$ cat src/rtl/attack_requester.sv
// Initiator side of the attack-evaluation handshake: launches one board at a time,
// captures the evaluator verdict and returns it on a registered valid/ready stream.
// Optional WAIT watchdog is compiled in with `define ATTACK_REQ_TIMEOUT_EN.
module attack_requester #(
    parameter int unsigned BOARD_WIDTH    = 256,
    parameter int unsigned INDEX_WIDTH    = 16,
    parameter int unsigned TIMEOUT_CYCLES = 255
) (
    input  logic                   clk,
    input  logic                   reset,
    input  logic [BOARD_WIDTH-1:0] in_board,
    input  logic                   in_white_to_move,
    input  logic                   in_valid,
    output logic                   in_ready,
    output logic [BOARD_WIDTH-1:0] eval_board,
    output logic                   eval_board_valid,
    output logic                   eval_clear_attack,
    input  logic                   eval_done,
    input  logic                   eval_white_in_check,
    input  logic                   eval_black_in_check,
    input  logic [5:0]             eval_white_pop,
    input  logic [5:0]             eval_black_pop,
    output logic                   res_valid,
    input  logic                   res_ready,
    output logic [INDEX_WIDTH-1:0] res_index,
    output logic                   res_legal,
    output logic                   res_white_in_check,
    output logic                   res_black_in_check,
    output logic [5:0]             res_white_pop,
    output logic [5:0]             res_black_pop,
    output logic                   res_timeout
);

    typedef enum logic [2:0] {
        IDLE,
        LAUNCH,
        WAIT,
        CLEAR,
        DRAIN
    } state_t;

    state_t                 state;
    logic [INDEX_WIDTH-1:0] index;
    logic [INDEX_WIDTH-1:0] req_index;
    logic                   white_to_move;

`ifdef ATTACK_REQ_TIMEOUT_EN
    localparam int unsigned COUNT_WIDTH = $clog2(TIMEOUT_CYCLES + 1);
    localparam logic [COUNT_WIDTH-1:0] TIMEOUT_LAST = COUNT_WIDTH'(TIMEOUT_CYCLES - 1);
    logic [COUNT_WIDTH-1:0] wait_count;
`else
    assign res_timeout = 1'b0;
    // Watchdog compiled out: the parameter is kept only so both builds share one parameter list.
    if (TIMEOUT_CYCLES == 0) begin : g_no_watchdog
    end
`endif

    assign in_ready = (state == IDLE) && !res_valid && !reset;

    always_ff @(posedge clk or posedge reset) begin
        if (reset) begin
            state              <= IDLE;
            index              <= '0;
            req_index          <= '0;
            white_to_move      <= 1'b0;
            eval_board         <= '0;
            eval_board_valid   <= 1'b0;
            eval_clear_attack  <= 1'b0;
            res_valid          <= 1'b0;
            res_index          <= '0;
            res_legal          <= 1'b0;
            res_white_in_check <= 1'b0;
            res_black_in_check <= 1'b0;
            res_white_pop      <= '0;
            res_black_pop      <= '0;
`ifdef ATTACK_REQ_TIMEOUT_EN
            res_timeout        <= 1'b0;
            wait_count         <= '0;
`endif
        end else begin
            eval_board_valid  <= 1'b0;
            eval_clear_attack <= 1'b0;
            if (res_valid && res_ready) begin
                res_valid <= 1'b0;
            end

            case (state)
                IDLE: begin
                    if (in_valid && in_ready) begin
                        eval_board       <= in_board;
                        white_to_move    <= in_white_to_move;
                        req_index        <= index;
                        index            <= index + 1'b1;
                        eval_board_valid <= 1'b1;
                        state            <= LAUNCH;
                    end
                end
                LAUNCH: begin
`ifdef ATTACK_REQ_TIMEOUT_EN
                    wait_count <= '0;
`endif
                    state <= WAIT;
                end
                WAIT: begin
                    if (eval_done) begin
                        res_index          <= req_index;
                        // Legal when the side that just moved is not left in check.
                        res_legal          <= white_to_move ? !eval_black_in_check
                                                            : !eval_white_in_check;
                        res_white_in_check <= eval_white_in_check;
                        res_black_in_check <= eval_black_in_check;
                        res_white_pop      <= eval_white_pop;
                        res_black_pop      <= eval_black_pop;
                        res_valid          <= 1'b1;
`ifdef ATTACK_REQ_TIMEOUT_EN
                        res_timeout        <= 1'b0;
`endif
                        state              <= CLEAR;
                    end
`ifdef ATTACK_REQ_TIMEOUT_EN
                    else if (wait_count == TIMEOUT_LAST) begin
                        res_index          <= req_index;
                        res_legal          <= 1'b0;
                        res_white_in_check <= 1'b0;
                        res_black_in_check <= 1'b0;
                        res_white_pop      <= '0;
                        res_black_pop      <= '0;
                        res_valid          <= 1'b1;
                        res_timeout        <= 1'b1;
                        state              <= CLEAR;
                    end else begin
                        wait_count <= wait_count + 1'b1;
                    end
`endif
                end
                CLEAR: begin
                    eval_clear_attack <= 1'b1;
                    state             <= DRAIN;
                end
                DRAIN: begin
                    // A done level still high here belongs to the previous board.
                    if (!eval_done) begin
                        state <= IDLE;
                    end
                end
                default: state <= IDLE;
            endcase
        end
    end

endmodule

$ cat config.mk
export PLATFORM = ihp-sg13g2
export DESIGN_NAME = attack_requester
export DESIGN_NICKNAME = d
export VERILOG_FILES = /design/src/rtl/attack_requester.sv
export SDC_FILE = /design/constraint.sdc
export NUM_CORES = 1
export LEC_CHECK = 0
export BUFFER_PORTS_ARGS = -buffer_cell sg13g2_buf_2
export CORE_ASPECT_RATIO = 1.5
export CORE_UTILIZATION = 39
export CTS_CLUSTER_DIAMETER = 60
export DETAILED_ROUTE_END_ITERATION = 16
export PLACE_DENSITY = 0.79
export SYNTH_ARGS = -nofsm -noshare
export SYNTH_HDL_FRONTEND = slang
export SYNTH_SLANG_ARGS = --single-unit
$ cat constraint.sdc
create_clock -name clk -period 19.55 [get_ports clk]
set_input_delay 1.955 -clock clk [delete_from_list [all_inputs] [get_ports clk]]
set_output_delay 1.955 -clock clk [all_outputs]
set_load 0.01 [all_outputs]
==> insert_results.sql, run 1 <==
INSERT INTO impl_metrics (metric_group, metric, value, unit) VALUES
('clock_network', 'tritoncts_clock_tree', 'built', ''),
('critical_path', 'end_kind', 'output port', ''),
('logic_synthesis', 'yosysWarnings', '1', ''),
('sta', 'hold_violations', '0', ''),
('pwr', 'vdd.ir_drop.worst', '0.873', 'mV'),
('sta', 'max_freq', '0.228', 'GHz'),
('hold_path', 'holdCritPathClass', 'register to register', ''),
('floorplan', 'num_tap_cells', '0', ''),
('sta', 'timing.clock.skew', '6.51', 'ps'),
('logic_synthesis', 'synth_fp_nets', '1004', ''),
('placement', 'dp_area', '28000', 'um^2'),
('floorplan', 'die_height', '330', 'um'),
('critical_path', 'cp.arrival', '2430', 'ps'),
('status', 'run_status', 'finished, final reports clean', ''),
('hold_path', 'hp-start', 'index[15]$_DFFE_PP0P_', ''),
('logic_synthesis', 'synthFlopType', 'sg13g2_dfrbpq_1', ''),
('placement', 'place.port_buffers', '566', ''),
('clock_network', 'clk_slew_on_worst_s_h_paths', '20', 'ps'),
('sta', 'fin_hold_ws', '279', 'ps'),
('logic_synthesis', 'yosys.cell_count.top_type', 'sg13g2_dfrbpq_1', ''),
('sta', 'number_of_max_fanout_violations_in_the_final_report', '0', ''),
('placement', 'count_of_placed_standard_cells_including_taps', '1355', ''),
('floorplan', 'die_w', '232', 'um'),
('sta', 'slew_headroom', '0.747', ''),
('logic_synthesis', 'synth.cell_area', '22600', 'um^2'),
('logic_synthesis', 'synthCells', '728', ''),
('clock_network', 'clk_path_buf_depth', '3', ''),
('finish', 'finalNonFillerCells', '1417', ''),
('logic_synthesis', 'synth_area_leader_cell', 'sg13g2_dfrbpq_1', ''),
('critical_path', 'crit_type', 'input port to output port', ''),
('hold_path', 'holdPathStages', '1', ''),
('drt', 'number_of_drc_markers_in_iteration_0', '351', ''),
('logic_synthesis', 'synth.top_cells.by_count', 'sg13g2_dfrbpq_1 (326), sg13g2_mux2_1 (302), sg13g2_buf_4 (22), sg13g2_xnor2_1 (14), sg13g2_buf_1 (8)', ''),
('flow_run', 'cap_violations', '0', ''),
('logic_synthesis', 'yosys-top-cells-area', 'sg13g2_dfrbpq_1 (71%), sg13g2_mux2_1 (24%), sg13g2_buf_4 (1.4%)', ''),
('sta', 'post-route-min-period', '4390', 'ps'),
('logic_synthesis', 'post-synth-top-area-fraction', '0.706', ''),
('drt', 'vias', '8069', ''),
('sta', 'endpoints_failing_setup', '0', ''),
('finish', 'finish.net_count', '1685', ''),
('clock_network', 'post_cts_hold_buffer_count', '0', ''),
('sta', 'setup_tns', '0', 'ps'),
('finish', 'drive_gt1_frac', '0.443', ''),
('floorplan', 'dieArea', '76400', 'um^2'),
('clock_network', 'clk_root_buffer_cell', 'sg13g2_buf_16', ''),
('pwr', 'finalPower', '2.67', 'mW'),
('floorplan', 'core_area', '57100', 'um^2'),
('grt', 'grt_usage', '0.0879', ''),
('floorplan', 'initial_core_util', '0.396', ''),
('floorplan', 'design.portCount', '568', ''),
('grt', 'total_congestion_overflow_after_global_routing', '0', ''),
('critical_path', 'regToRegSetupSlack', '16940', 'ps'),
('drt', 'wl_per_cell', '37.3', 'um'),
('clock_network', 'post_cts_setup_buffers', '0', ''),
('clock_network', 'clock_latency', '270', 'ps'),
('grt', 'grt_pass1_vias', '9050', ''),
('critical_path', 'regToRegStartpoint', 'state[0]$_DFFE_PP0P_', ''),
('grt', 'global_route_wire_length_before_repair', '75.3', 'mm'),
('sta', 'rsz0062_at_grt', 'false', ''),
('floorplan', 'fp-row-count', '77', ''),
('clock_network', 'clock_tree.htree_level_count', '3', ''),
('grt', 'grt_start_max_net_pins', '9', ''),
('sta', 'min_period_over_period', '0.225', ''),
('drt', 'postRouteAntennaNets', '0', ''),
('placement', 'hpwl', '43.7', 'mm'),
('finish', 'antennaDiodeCount', '0', ''),
('finish', 'fin_area', '30700', 'um^2'),
('drt', 'routed_via_density', '5.69', ''),
('drt', 'drc', '0', ''),
('clock_network', 'cts.repair.resized', '0', ''),
('critical_path', 'critical_path_required', '17590', 'ps');
area by class of cell:
cell class,count,area (um^2)
clock buffers,61,2720
multi-input cells,357,6090
repair buffers,667,5870
flip-flops and latches,326,16000
fillers,2844,26500
tie cells,1,7.26
clock inverters,1,5.44
inverters,4,21.8
routing by layer:
metal	up-vias	track usage	routed length [um]
Metal1	4220	-	-
Metal2	3782	0.212	27200
Metal3	67	0.147	25100
Metal4	0	0	596
Metal5	-	0	0
worst max path at each step:
stage	cells after the start	to	start	slack [ps]
floorplan	1	eval_board[0]$_DFFE_PP0P_	reset	11890
global placement	4	in_ready	reset	15180
detailed placement	9	eval_board[76]$_DFFE_PP0P_	reset	15140
CTS	4	in_ready	reset	15160
global route	4	in_ready	reset	15160
finish	4	in_ready	reset	15160
power breakdown:
group	internal (mW)	switching (mW)	total (mW)
combinational	0.350	0.256	0.606
sequential	1.31	0.109	1.42
clock	0.446	0.200	0.647
total	2.11	0.565	2.67
logic make-up after synthesis:
| logic type | Yosys count | share of synthesized area |
|---|---|---|
| buf+inv | 44 | 0.0242 |
| xor+xnor | 17 | 0.0109 |
| other cells | 1 | 0.000321 |
| mux | 302 | 0.242 |
| flops | 326 | 0.706 |
| simple gates | 33 | 0.0142 |
| compound gates | 5 | 0.00201 |
sequential cells by signal, summed over array words and instances (netlist names):
name / count
index: 16
state: 3
res_index: 16
res_valid: 1
eval_board_valid: 1
res_legal: 1
eval_clear_attack: 1
res_white_in_check: 1
res_black_pop: 6
res_white_pop: 6
req_index: 16
res_black_in_check: 1
white_to_move: 1
eval_board: 256
critical path, stage by stage:
cell and delay [ps]:
sg13g2_buf_2 60, sg13g2_or4_1 220, sg13g2_nor2_1 90, sg13g2_buf_2 110
placed cells by master, fill, tap and decap left out:
| master | n |
|---|---|
| sg13g2_nor4_2 | 1 |
| sg13g2_a21oi_1 | 1 |
| sg13g2_mux2_1 | 302 |
| sg13g2_tielo | 1 |
| sg13g2_buf_8 | 2 |
| sg13g2_nor2b_1 | 2 |
| sg13g2_o21ai_1 | 4 |
| sg13g2_and2_1 | 3 |
| sg13g2_dfrbpq_1 | 326 |
| sg13g2_nand2_1 | 7 |
| sg13g2_nor3_1 | 3 |
| sg13g2_xnor2_1 | 14 |
| sg13g2_nand3b_1 | 1 |
| sg13g2_inv_1 | 5 |
| sg13g2_nand4_1 | 6 |
| sg13g2_buf_1 | 101 |
| sg13g2_buf_16 | 59 |
| sg13g2_nand3_1 | 5 |
| sg13g2_nand2b_1 | 1 |
| sg13g2_and4_1 | 1 |
| sg13g2_or4_1 | 1 |
| sg13g2_nor2_1 | 2 |
| sg13g2_buf_2 | 566 |
| sg13g2_xor2_1 | 3 |
stage by stage:
| step | setup slack [ps] | utilization |
|---|---|---|
| 6_report | 15160 | 0.537 |
| 5_1_grt | 15160 | 0.537 |
| 4_1_cts | 15160 | 0.537 |
| 3_5_place_dp | 15140 | 0.489 |
| 3_3_place_gp | 15180 | 0.489 |
| 2_1_floorplan | 11890 | - |
(Power assumes the default switching activity.)
==> run 2, diff against run 1 <==
Settings changed: PLACE_DENSITY 0.79 to 0.81.
Clock period 19.55 ns to 3.6 ns, I/O delays scaled along.
==> run 2 against run 1 <==
Effect of this change:
- first-iteration DRC count shrank 19%
- register-to-register slack worse by 15000 ps
- clock power increased to 5.3 times the previous value
- sequential share of layout area increased by 0.080 points
- clock skew is 0.74 ps higher
- critical path depth increased by 4
- cell area shrank 0.15%
- via count rose by 0.31%
- die area unchanged
- flip-flop and latch count did not move
- critical path type is now register to register
- non-clock buffer count is 2 higher
- total power rose to 5.4 times the previous value
==> insert_results.sql, run 2 (same netlist as run 1, synthesis figures left out) <==
INSERT INTO impl_metrics (metric_group, metric, value, unit) VALUES
('finish', 'post-route-util', '0.536', ''),
('critical_path', 'worstRegToRegCells', '8', ''),
('pwr', 'p_leak', '1940', 'nW'),
('critical_path', 'timing.critical_path.max_delay_family', 'buffers and inverters', ''),
('clock_network', 'clk_root_buffer_cell', 'sg13g2_buf_16', ''),
('hold_path', 'holdPathStages', '2', ''),
('placement', 'hpwl', '42.7', 'mm'),
('status', 'run_status', 'finished, final reports clean', ''),
('grt', 'antenna_found_initial', '0', ''),
('floorplan', 'core_area', '57100', 'um^2'),
('critical_path', 'path_max_fanout', '8', ''),
('drt', 'wl', '52.2', 'mm'),
('placement', 'count_of_placed_standard_cells_including_taps', '1357', ''),
('sta', 'min_period_over_period', '0.549', ''),
('critical_path', 'regToRegSetupSlack', '1620', 'ps'),
('grt', 'total_congestion_overflow_after_global_routing', '0', ''),
('grt', 'grt_pass1_vias', '8937', ''),
('critical_path', 'critical_path_required', '3750', 'ps'),
('sta', 'worstMarginPinSlew', '304', 'ps'),
('finish', 'final_common_cell', 'sg13g2_buf_2', ''),
('hold_path', 'hold_path_end', 'res_valid$_DFF_PP0_', ''),
('sta', 'post-route-min-period', '1980', 'ps'),
('finish', 'fillerInstances', '2828', ''),
('grt', 'grt_usage', '0.0865', ''),
('critical_path', 'cp.arrival', '2130', 'ps'),
('drt', 'dr.pass1.iters', '4', ''),
('sta', 'max_freq', '0.506', 'GHz'),
('critical_path', 'regToRegStartpoint', 'state[0]$_DFFE_PP0P_', ''),
('sta', 'timing.clock.skew', '7.25', 'ps'),
('drt', 'routed_via_density', '5.70', ''),
('critical_path', 'timing.critical_path.slowest_cell_delay', '280', 'ps'),
('drt', 'wl_per_cell', '36.8', 'um'),
('critical_path', 'crit_path_cell_trace', 'or4_1 > nor3_1 > buf_2 > buf_1 > buf_2 > buf_1 > buf_1 > mux2_1', ''),
('finish', 'flip_flop_count_of_the_largest_register_all_copies_and_words_added', '256', ''),
('clock_network', 'post_cts_setup_buffers', '0', ''),
('placement', 'place.port_buffers', '566', ''),
('sta', 'rsz0062_at_grt', 'false', ''),
('finish', 'antennaDiodeCount', '0', ''),
('hold_path', 'holdCritPathClass', 'input port to register', ''),
('finish', 'registers.top_by_ff_count', 'eval_board', ''),
('critical_path', 'end_kind', 'register', ''),
('sta', 'setup_tns', '0', 'ps'),
('critical_path', 'critical_path.n_buffers_inverters', '5', ''),
('pwr', 'vdd.ir_drop.worst', '4.32', 'mV'),
('sta', 'endpoints_failing_setup', '0', ''),
('sta', 'hold_violations', '0', ''),
('critical_path', 'crit_type', 'register to register', ''),
('sta', 'number_of_max_fanout_violations_in_the_final_report', '0', ''),
('placement', 'placer_s_final_routability_congestion_estimate', '0.629', ''),
('clock_network', 'cts.repair.resized', '0', ''),
('pwr', 'power.density', '470', 'nW/um^2'),
('sta', 'worst_slack', '1620', 'ps'),
('finish', 'finalNonFillerCells', '1420', ''),
('floorplan', 'die_height', '330', 'um'),
('floorplan', 'num_tap_cells', '0', ''),
('drt', 'drc', '0', ''),
('hold_path', 'hp-start', 'res_ready', ''),
('grt', 'global_route_wire_length_before_repair', '73.6', 'mm'),
('clock_network', 'clk_path_buf_depth', '3', ''),
('clock_network', 'tritoncts_clock_tree', 'built', ''),
('floorplan', 'fp-row-count', '77', ''),
('grt', 'grt_start_max_net_pins', '9', ''),
('drt', 'postRouteAntennaNets', '0', ''),
('flow_run', 'cap_violations', '0', ''),
('floorplan', 'dieArea', '76400', 'um^2'),
('placement', 'place_worst_setup_slack', '1420', 'ps'),
('clock_network', 'clk_slew_on_worst_s_h_paths', '20', 'ps'),
('critical_path', 'timing.rr.end', 'eval_board[117]$_DFFE_PP0P_', ''),
('drt', 'number_of_drc_markers_in_iteration_0', '284', ''),
('finish', 'area.growth.synth_to_final', '35.5', '%'),
('critical_path', 'critical-path-top-cell-by-count', 'sg13g2_buf_1', ''),
('sta', 'fin_hold_ws', '233', 'ps'),
('critical_path', 'timing.critical_path.from_type', 'register', ''),
('clock_network', 'cts.sinks', '326', ''),
('clock_network', 'post_cts_hold_buffer_count', '0', ''),
('finish', 'most-common-layout-cells', 'sg13g2_buf_2 (570), sg13g2_dfrbpq_1 (326), sg13g2_mux2_1 (302)', ''),
('clock_network', 'number_of_clock_buffers_inserted_by_tritoncts', '51', ''),
('sta', 'drv_slew', '0', ''),
('clock_network', 'clock_tree.htree_level_count', '3', ''),
('clock_network', 'clock_latency', '280', 'ps'),
('floorplan', 'initial_core_util', '0.396', ''),
('floorplan', 'design.portCount', '568', ''),
('critical_path', 'critical_path.slowest_cell', 'sg13g2_or4_1', ''),
('drt', 'vias', '8094', ''),
('floorplan', 'die_w', '232', 'um'),
('sta', 'slew_headroom', '0.879', ''),
('finish', 'drive_gt1_frac', '0.444', ''),
('finish', 'finish.net_count', '1686', '');
-- run 2: cell types whose count changed in the layout (fill, tap and decap cells not counted), sizes merged --
| cell | delta |
|---|---|
| buf | -1 |
| inv | +4 |
-- run 2: worst max-delay path by stage --
stage / from / slack [ps] / endpoint / cells past startpoint
after floorplan: reset / 260 / eval_board[0]$_DFFE_PP0P_ / 1
after global placement: reset / 1510 / eval_board[99]$_DFFE_PP0P_ / 9
after detailed placement: reset / 1420 / eval_board[117]$_DFFE_PP0P_ / 9
after CTS: state[0]$_DFFE_PP0P_ / 1600 / eval_board[117]$_DFFE_PP0P_ / 8
after global routing: state[0]$_DFFE_PP0P_ / 1450 / eval_board[117]$_DFFE_PP0P_ / 8
final: state[0]$_DFFE_PP0P_ / 1620 / eval_board[117]$_DFFE_PP0P_ / 8
-- run 2: metrics by stage --
step | power (mW) | instance area (um^2)
final | 14.4 | 30600
after floorplan | 9.35 | 22600
after global routing | 14.9 | 30600
after CTS | 14.5 | 30600
after global placement | 10.9 | 28000
after detailed placement | 11.0 | 28000
-- run 2: worst reg2reg max path, stage by stage, from the launching register on --
cell	delay [ps]
sg13g2_dfrbpq_1	210
sg13g2_or4_1	280
sg13g2_nor3_1	150
sg13g2_buf_2	190
sg13g2_buf_1	210
sg13g2_buf_2	180
sg13g2_buf_1	180
sg13g2_buf_1	250
sg13g2_mux2_1	220
-- run 2: where the power goes --
group / switching (mW) / internal [mW] / total, mW
clock: 1.08 / 2.34 / 3.42
sequential: 0.569 / 7.12 / 7.69
combinational: 1.39 / 1.90 / 3.29
-- run 2: metal layers --
metal	up-vias	GRT usage	routed length, um
Metal1	4214	-	-
Metal2	3830	0.209	27100
Metal3	50	0.143	24700
Metal4	0	0.00109	370
Metal5	-	0	0
-- run 2: layout make-up --
cell class	instances	area, um^2	area share
Clock inverter	5	27.2	0.000888
Inverter	4	23.6	0.000770
Timing Repair Buffer	669	5890	0.192
Multi-Input combinational cell	357	6090	0.199
Tie cell	1	7.26	0.000237
Sequential cell	326	16000	0.521
Clock buffer	58	2630	0.0859
==> run 3, diff against run 2 <==
Clock period 3.6 ns to 1.7 ns, I/O delays scaled along.
==> run 3 against run 2 <==
Effect of this change:
- worst setup slack got worse by 1400 ps
- sequential power grew 110%
- clock power is 110% higher
- critical path depth is 1 lower
- worst hold slack worse by 190 ps
- total power increased by 110%
- highest routed layer unchanged
- maximum frequency up 31%
- cell count increased by 1.5%
- largest cell class unchanged
- count of clock-buffer cells in the layout decreased by 1
- die area unchanged
- cell area up 0.82%
==> insert_results.sql, run 3 (same netlist as run 1, synthesis figures left out) <==
INSERT INTO impl_metrics (metric_group, metric, value, unit) VALUES
('finish', 'drive_gt1_frac', '0.454', ''),
('finish', 'flip_flop_count_of_the_largest_register_all_copies_and_words_added', '256', ''),
('sta', 'timing.clock.skew', '5.05', 'ps'),
('drt', 'wl_per_cell', '36.8', 'um'),
('drt', 'number_of_drc_markers_in_iteration_0', '326', ''),
('grt', 'antenna_found_initial', '0', ''),
('drt', 'dr.pass1.iters', '4', ''),
('finish', 'finalNonFillerCells', '1441', ''),
('flow_run', 'cap_violations', '0', ''),
('finish', 'registers.top_by_ff_count', 'eval_board', ''),
('clock_network', 'clock_tree.htree_level_count', '3', ''),
('clock_network', 'post_cts_setup_buffers', '0', ''),
('critical_path', 'regToRegSetupSlack', '190', 'ps'),
('pwr', 'p_leak', '1930', 'nW'),
('sta', 'post-route-min-period', '1510', 'ps'),
('finish', 'most-common-layout-cells', 'sg13g2_buf_2 (583), sg13g2_dfrbpq_1 (326), sg13g2_mux2_1 (302)', ''),
('clock_network', 'number_of_clock_buffers_inserted_by_tritoncts', '51', ''),
('hold_path', 'hp-start', 'res_ready', ''),
('placement', 'count_of_placed_standard_cells_including_taps', '1379', ''),
('floorplan', 'die_w', '232', 'um'),
('drt', 'drc', '0', ''),
('clock_network', 'tritoncts_clock_tree', 'built', ''),
('finish', 'area.growth.synth_to_final', '36.6', '%'),
('clock_network', 'clk_root_buffer_cell', 'sg13g2_buf_16', ''),
('floorplan', 'core_area', '57100', 'um^2'),
('sta', 'hold_violations', '0', ''),
('pwr', 'finalPower', '30.5', 'mW'),
('floorplan', 'num_tap_cells', '0', ''),
('grt', 'grt_usage', '0.0882', ''),
('clock_network', 'cts.sinks', '326', ''),
('critical_path', 'setup.worst_path.start', 'state[0]$_DFFE_PP0P_', ''),
('sta', 'min_period_over_period', '0.887', ''),
('drt', 'route.layer.metal2.wl', '27.8', 'mm'),
('drt', 'metal3_length', '24.7', 'mm'),
('sta', 'slew_headroom', '0.833', ''),
('floorplan', 'die_height', '330', 'um'),
('critical_path', 'path_max_fanout', '8', ''),
('critical_path', 'crit_type', 'register to register', ''),
('drt', 'routed_via_density', '5.63', ''),
('grt', 'grt_start_max_net_pins', '9', ''),
('sta', 'drv_slew', '0', ''),
('finish', 'finish.net_count', '1708', ''),
('sta', 'worstMarginPinSlew', '418', 'ps'),
('floorplan', 'design.portCount', '568', ''),
('grt', 'total_congestion_overflow_after_global_routing', '0', ''),
('floorplan', 'dieArea', '76400', 'um^2'),
('critical_path', 'cp.arrival', '1650', 'ps'),
('placement', 'placer_s_final_routability_congestion_estimate', '0.636', ''),
('hold_path', 'holdCritPathClass', 'input port to register', ''),
('floorplan', 'initial_core_util', '0.396', ''),
('finish', 'antennaDiodeCount', '0', ''),
('finish', 'final_common_cell', 'sg13g2_buf_2', ''),
('critical_path', 'regToRegStartpoint', 'state[0]$_DFFE_PP0P_', ''),
('clock_network', 'clock_latency', '270', 'ps'),
('sta', 'rsz0062_at_grt', 'false', ''),
('critical_path', 'critical_path_required', '1850', 'ps'),
('critical_path', 'timing.critical_path.from_type', 'register', ''),
('floorplan', 'fp-row-count', '77', ''),
('drt', 'vias', '8114', ''),
('drt', 'wl', '53.0', 'mm'),
('drt', 'postRouteAntennaNets', '0', ''),
('grt', 'global_route_wire_length_before_repair', '75.6', 'mm'),
('sta', 'setup_tns', '0', 'ps'),
('critical_path', 'end_kind', 'register', ''),
('drt', 'metal4_length', '451', 'um'),
('pwr', 'vdd.ir_drop.worst', '13.2', 'mV'),
('placement', 'place.port_buffers', '566', ''),
('grt', 'grt_pass1_vias', '9128', ''),
('placement', 'hpwl', '43.8', 'mm'),
('sta', 'number_of_max_fanout_violations_in_the_final_report', '0', ''),
('drt', 'uppermost_layer_routed', 'Metal4', ''),
('status', 'run_status', 'finished, final reports clean', ''),
('clock_network', 'clk_path_buf_depth', '3', ''),
('sta', 'endpoints_failing_setup', '0', ''),
('sta', 'max_freq', '0.663', 'GHz'),
('clock_network', 'clk_slew_on_worst_s_h_paths', '20', 'ps'),
('pwr', 'power.density', '988', 'nW/um^2');
[run 3: cell count changes in the layout (fill, tap and decap cells not counted), sizes merged]
cell  before  now
buf      727  748
[run 3: cell type report]
class	instances	area, um^2
tie cells	1	7.26
clock inverters	5	36.3
multi-input cells	357	6100
flip-flops and latches	326	16000
clock buffers	57	2590
inverters	4	34.5
fillers	2849	26200
repair buffers	691	6160
[run 3: report_power, final]
group	switching [mW]	internal (mW)
sequential	1.22	15.1
clock	2.27	4.88
combinational	2.98	4.10
[run 3: repair_timing]
item | 4_1_cts | 5_1_grt
setup endpoints to repair | 0 | 26
hold buffers | 0 | 0
gates resized for setup | 0 | 5
[run 3: final timing paths]
check / endpoint / cells past startpoint
worst max-delay path: eval_board[41]$_DFFE_PP0P_ / 7
worst min-delay path: res_valid$_DFF_PP0_ / 2
worst max register to register: eval_board[41]$_DFFE_PP0P_ / 7
worst min register to register: res_legal$_DFFE_PP0P_ / 2
max in group asynchronous: eval_board[127]$_DFFE_PP0P_ / 5
min in group asynchronous: eval_board[34]$_DFFE_PP0P_ / 3
[run 3: per-stage QoR]
| step | area [um^2] | util | worst slack (ps) | hold WS [ps] |
|---|---|---|---|---|
| finish | 30900 | 0.541 | 193 | 42.7 |
| global route | 30900 | 0.541 | 89.4 | 26.4 |
| CTS | 30900 | 0.540 | 27.0 | 9.31 |
| detailed placement | 28300 | 0.494 | 9.58 | 278 |
| global placement | 28200 | 0.494 | 161 | 275 |
| floorplan | 22600 | - | 496 | 244 |
[run 3: worst max-delay path, stage by stage (launching register included)]
cell	delay, ps
sg13g2_dfrbpq_1	210
sg13g2_or4_1	240
sg13g2_nor3_2	120
sg13g2_buf_4	170
sg13g2_buf_2	100
sg13g2_buf_1	170
sg13g2_buf_2	190
sg13g2_mux2_1	180
[run 3: metal layers]
| layer | GRT usage | vias up |
|---|---|---|
| Metal5 | 0 | - |
| Metal4 | 0 | 0 |
| Metal3 | 0.145 | 64 |
| Metal2 | 0.215 | 3784 |
| Metal1 | - | 4266 |
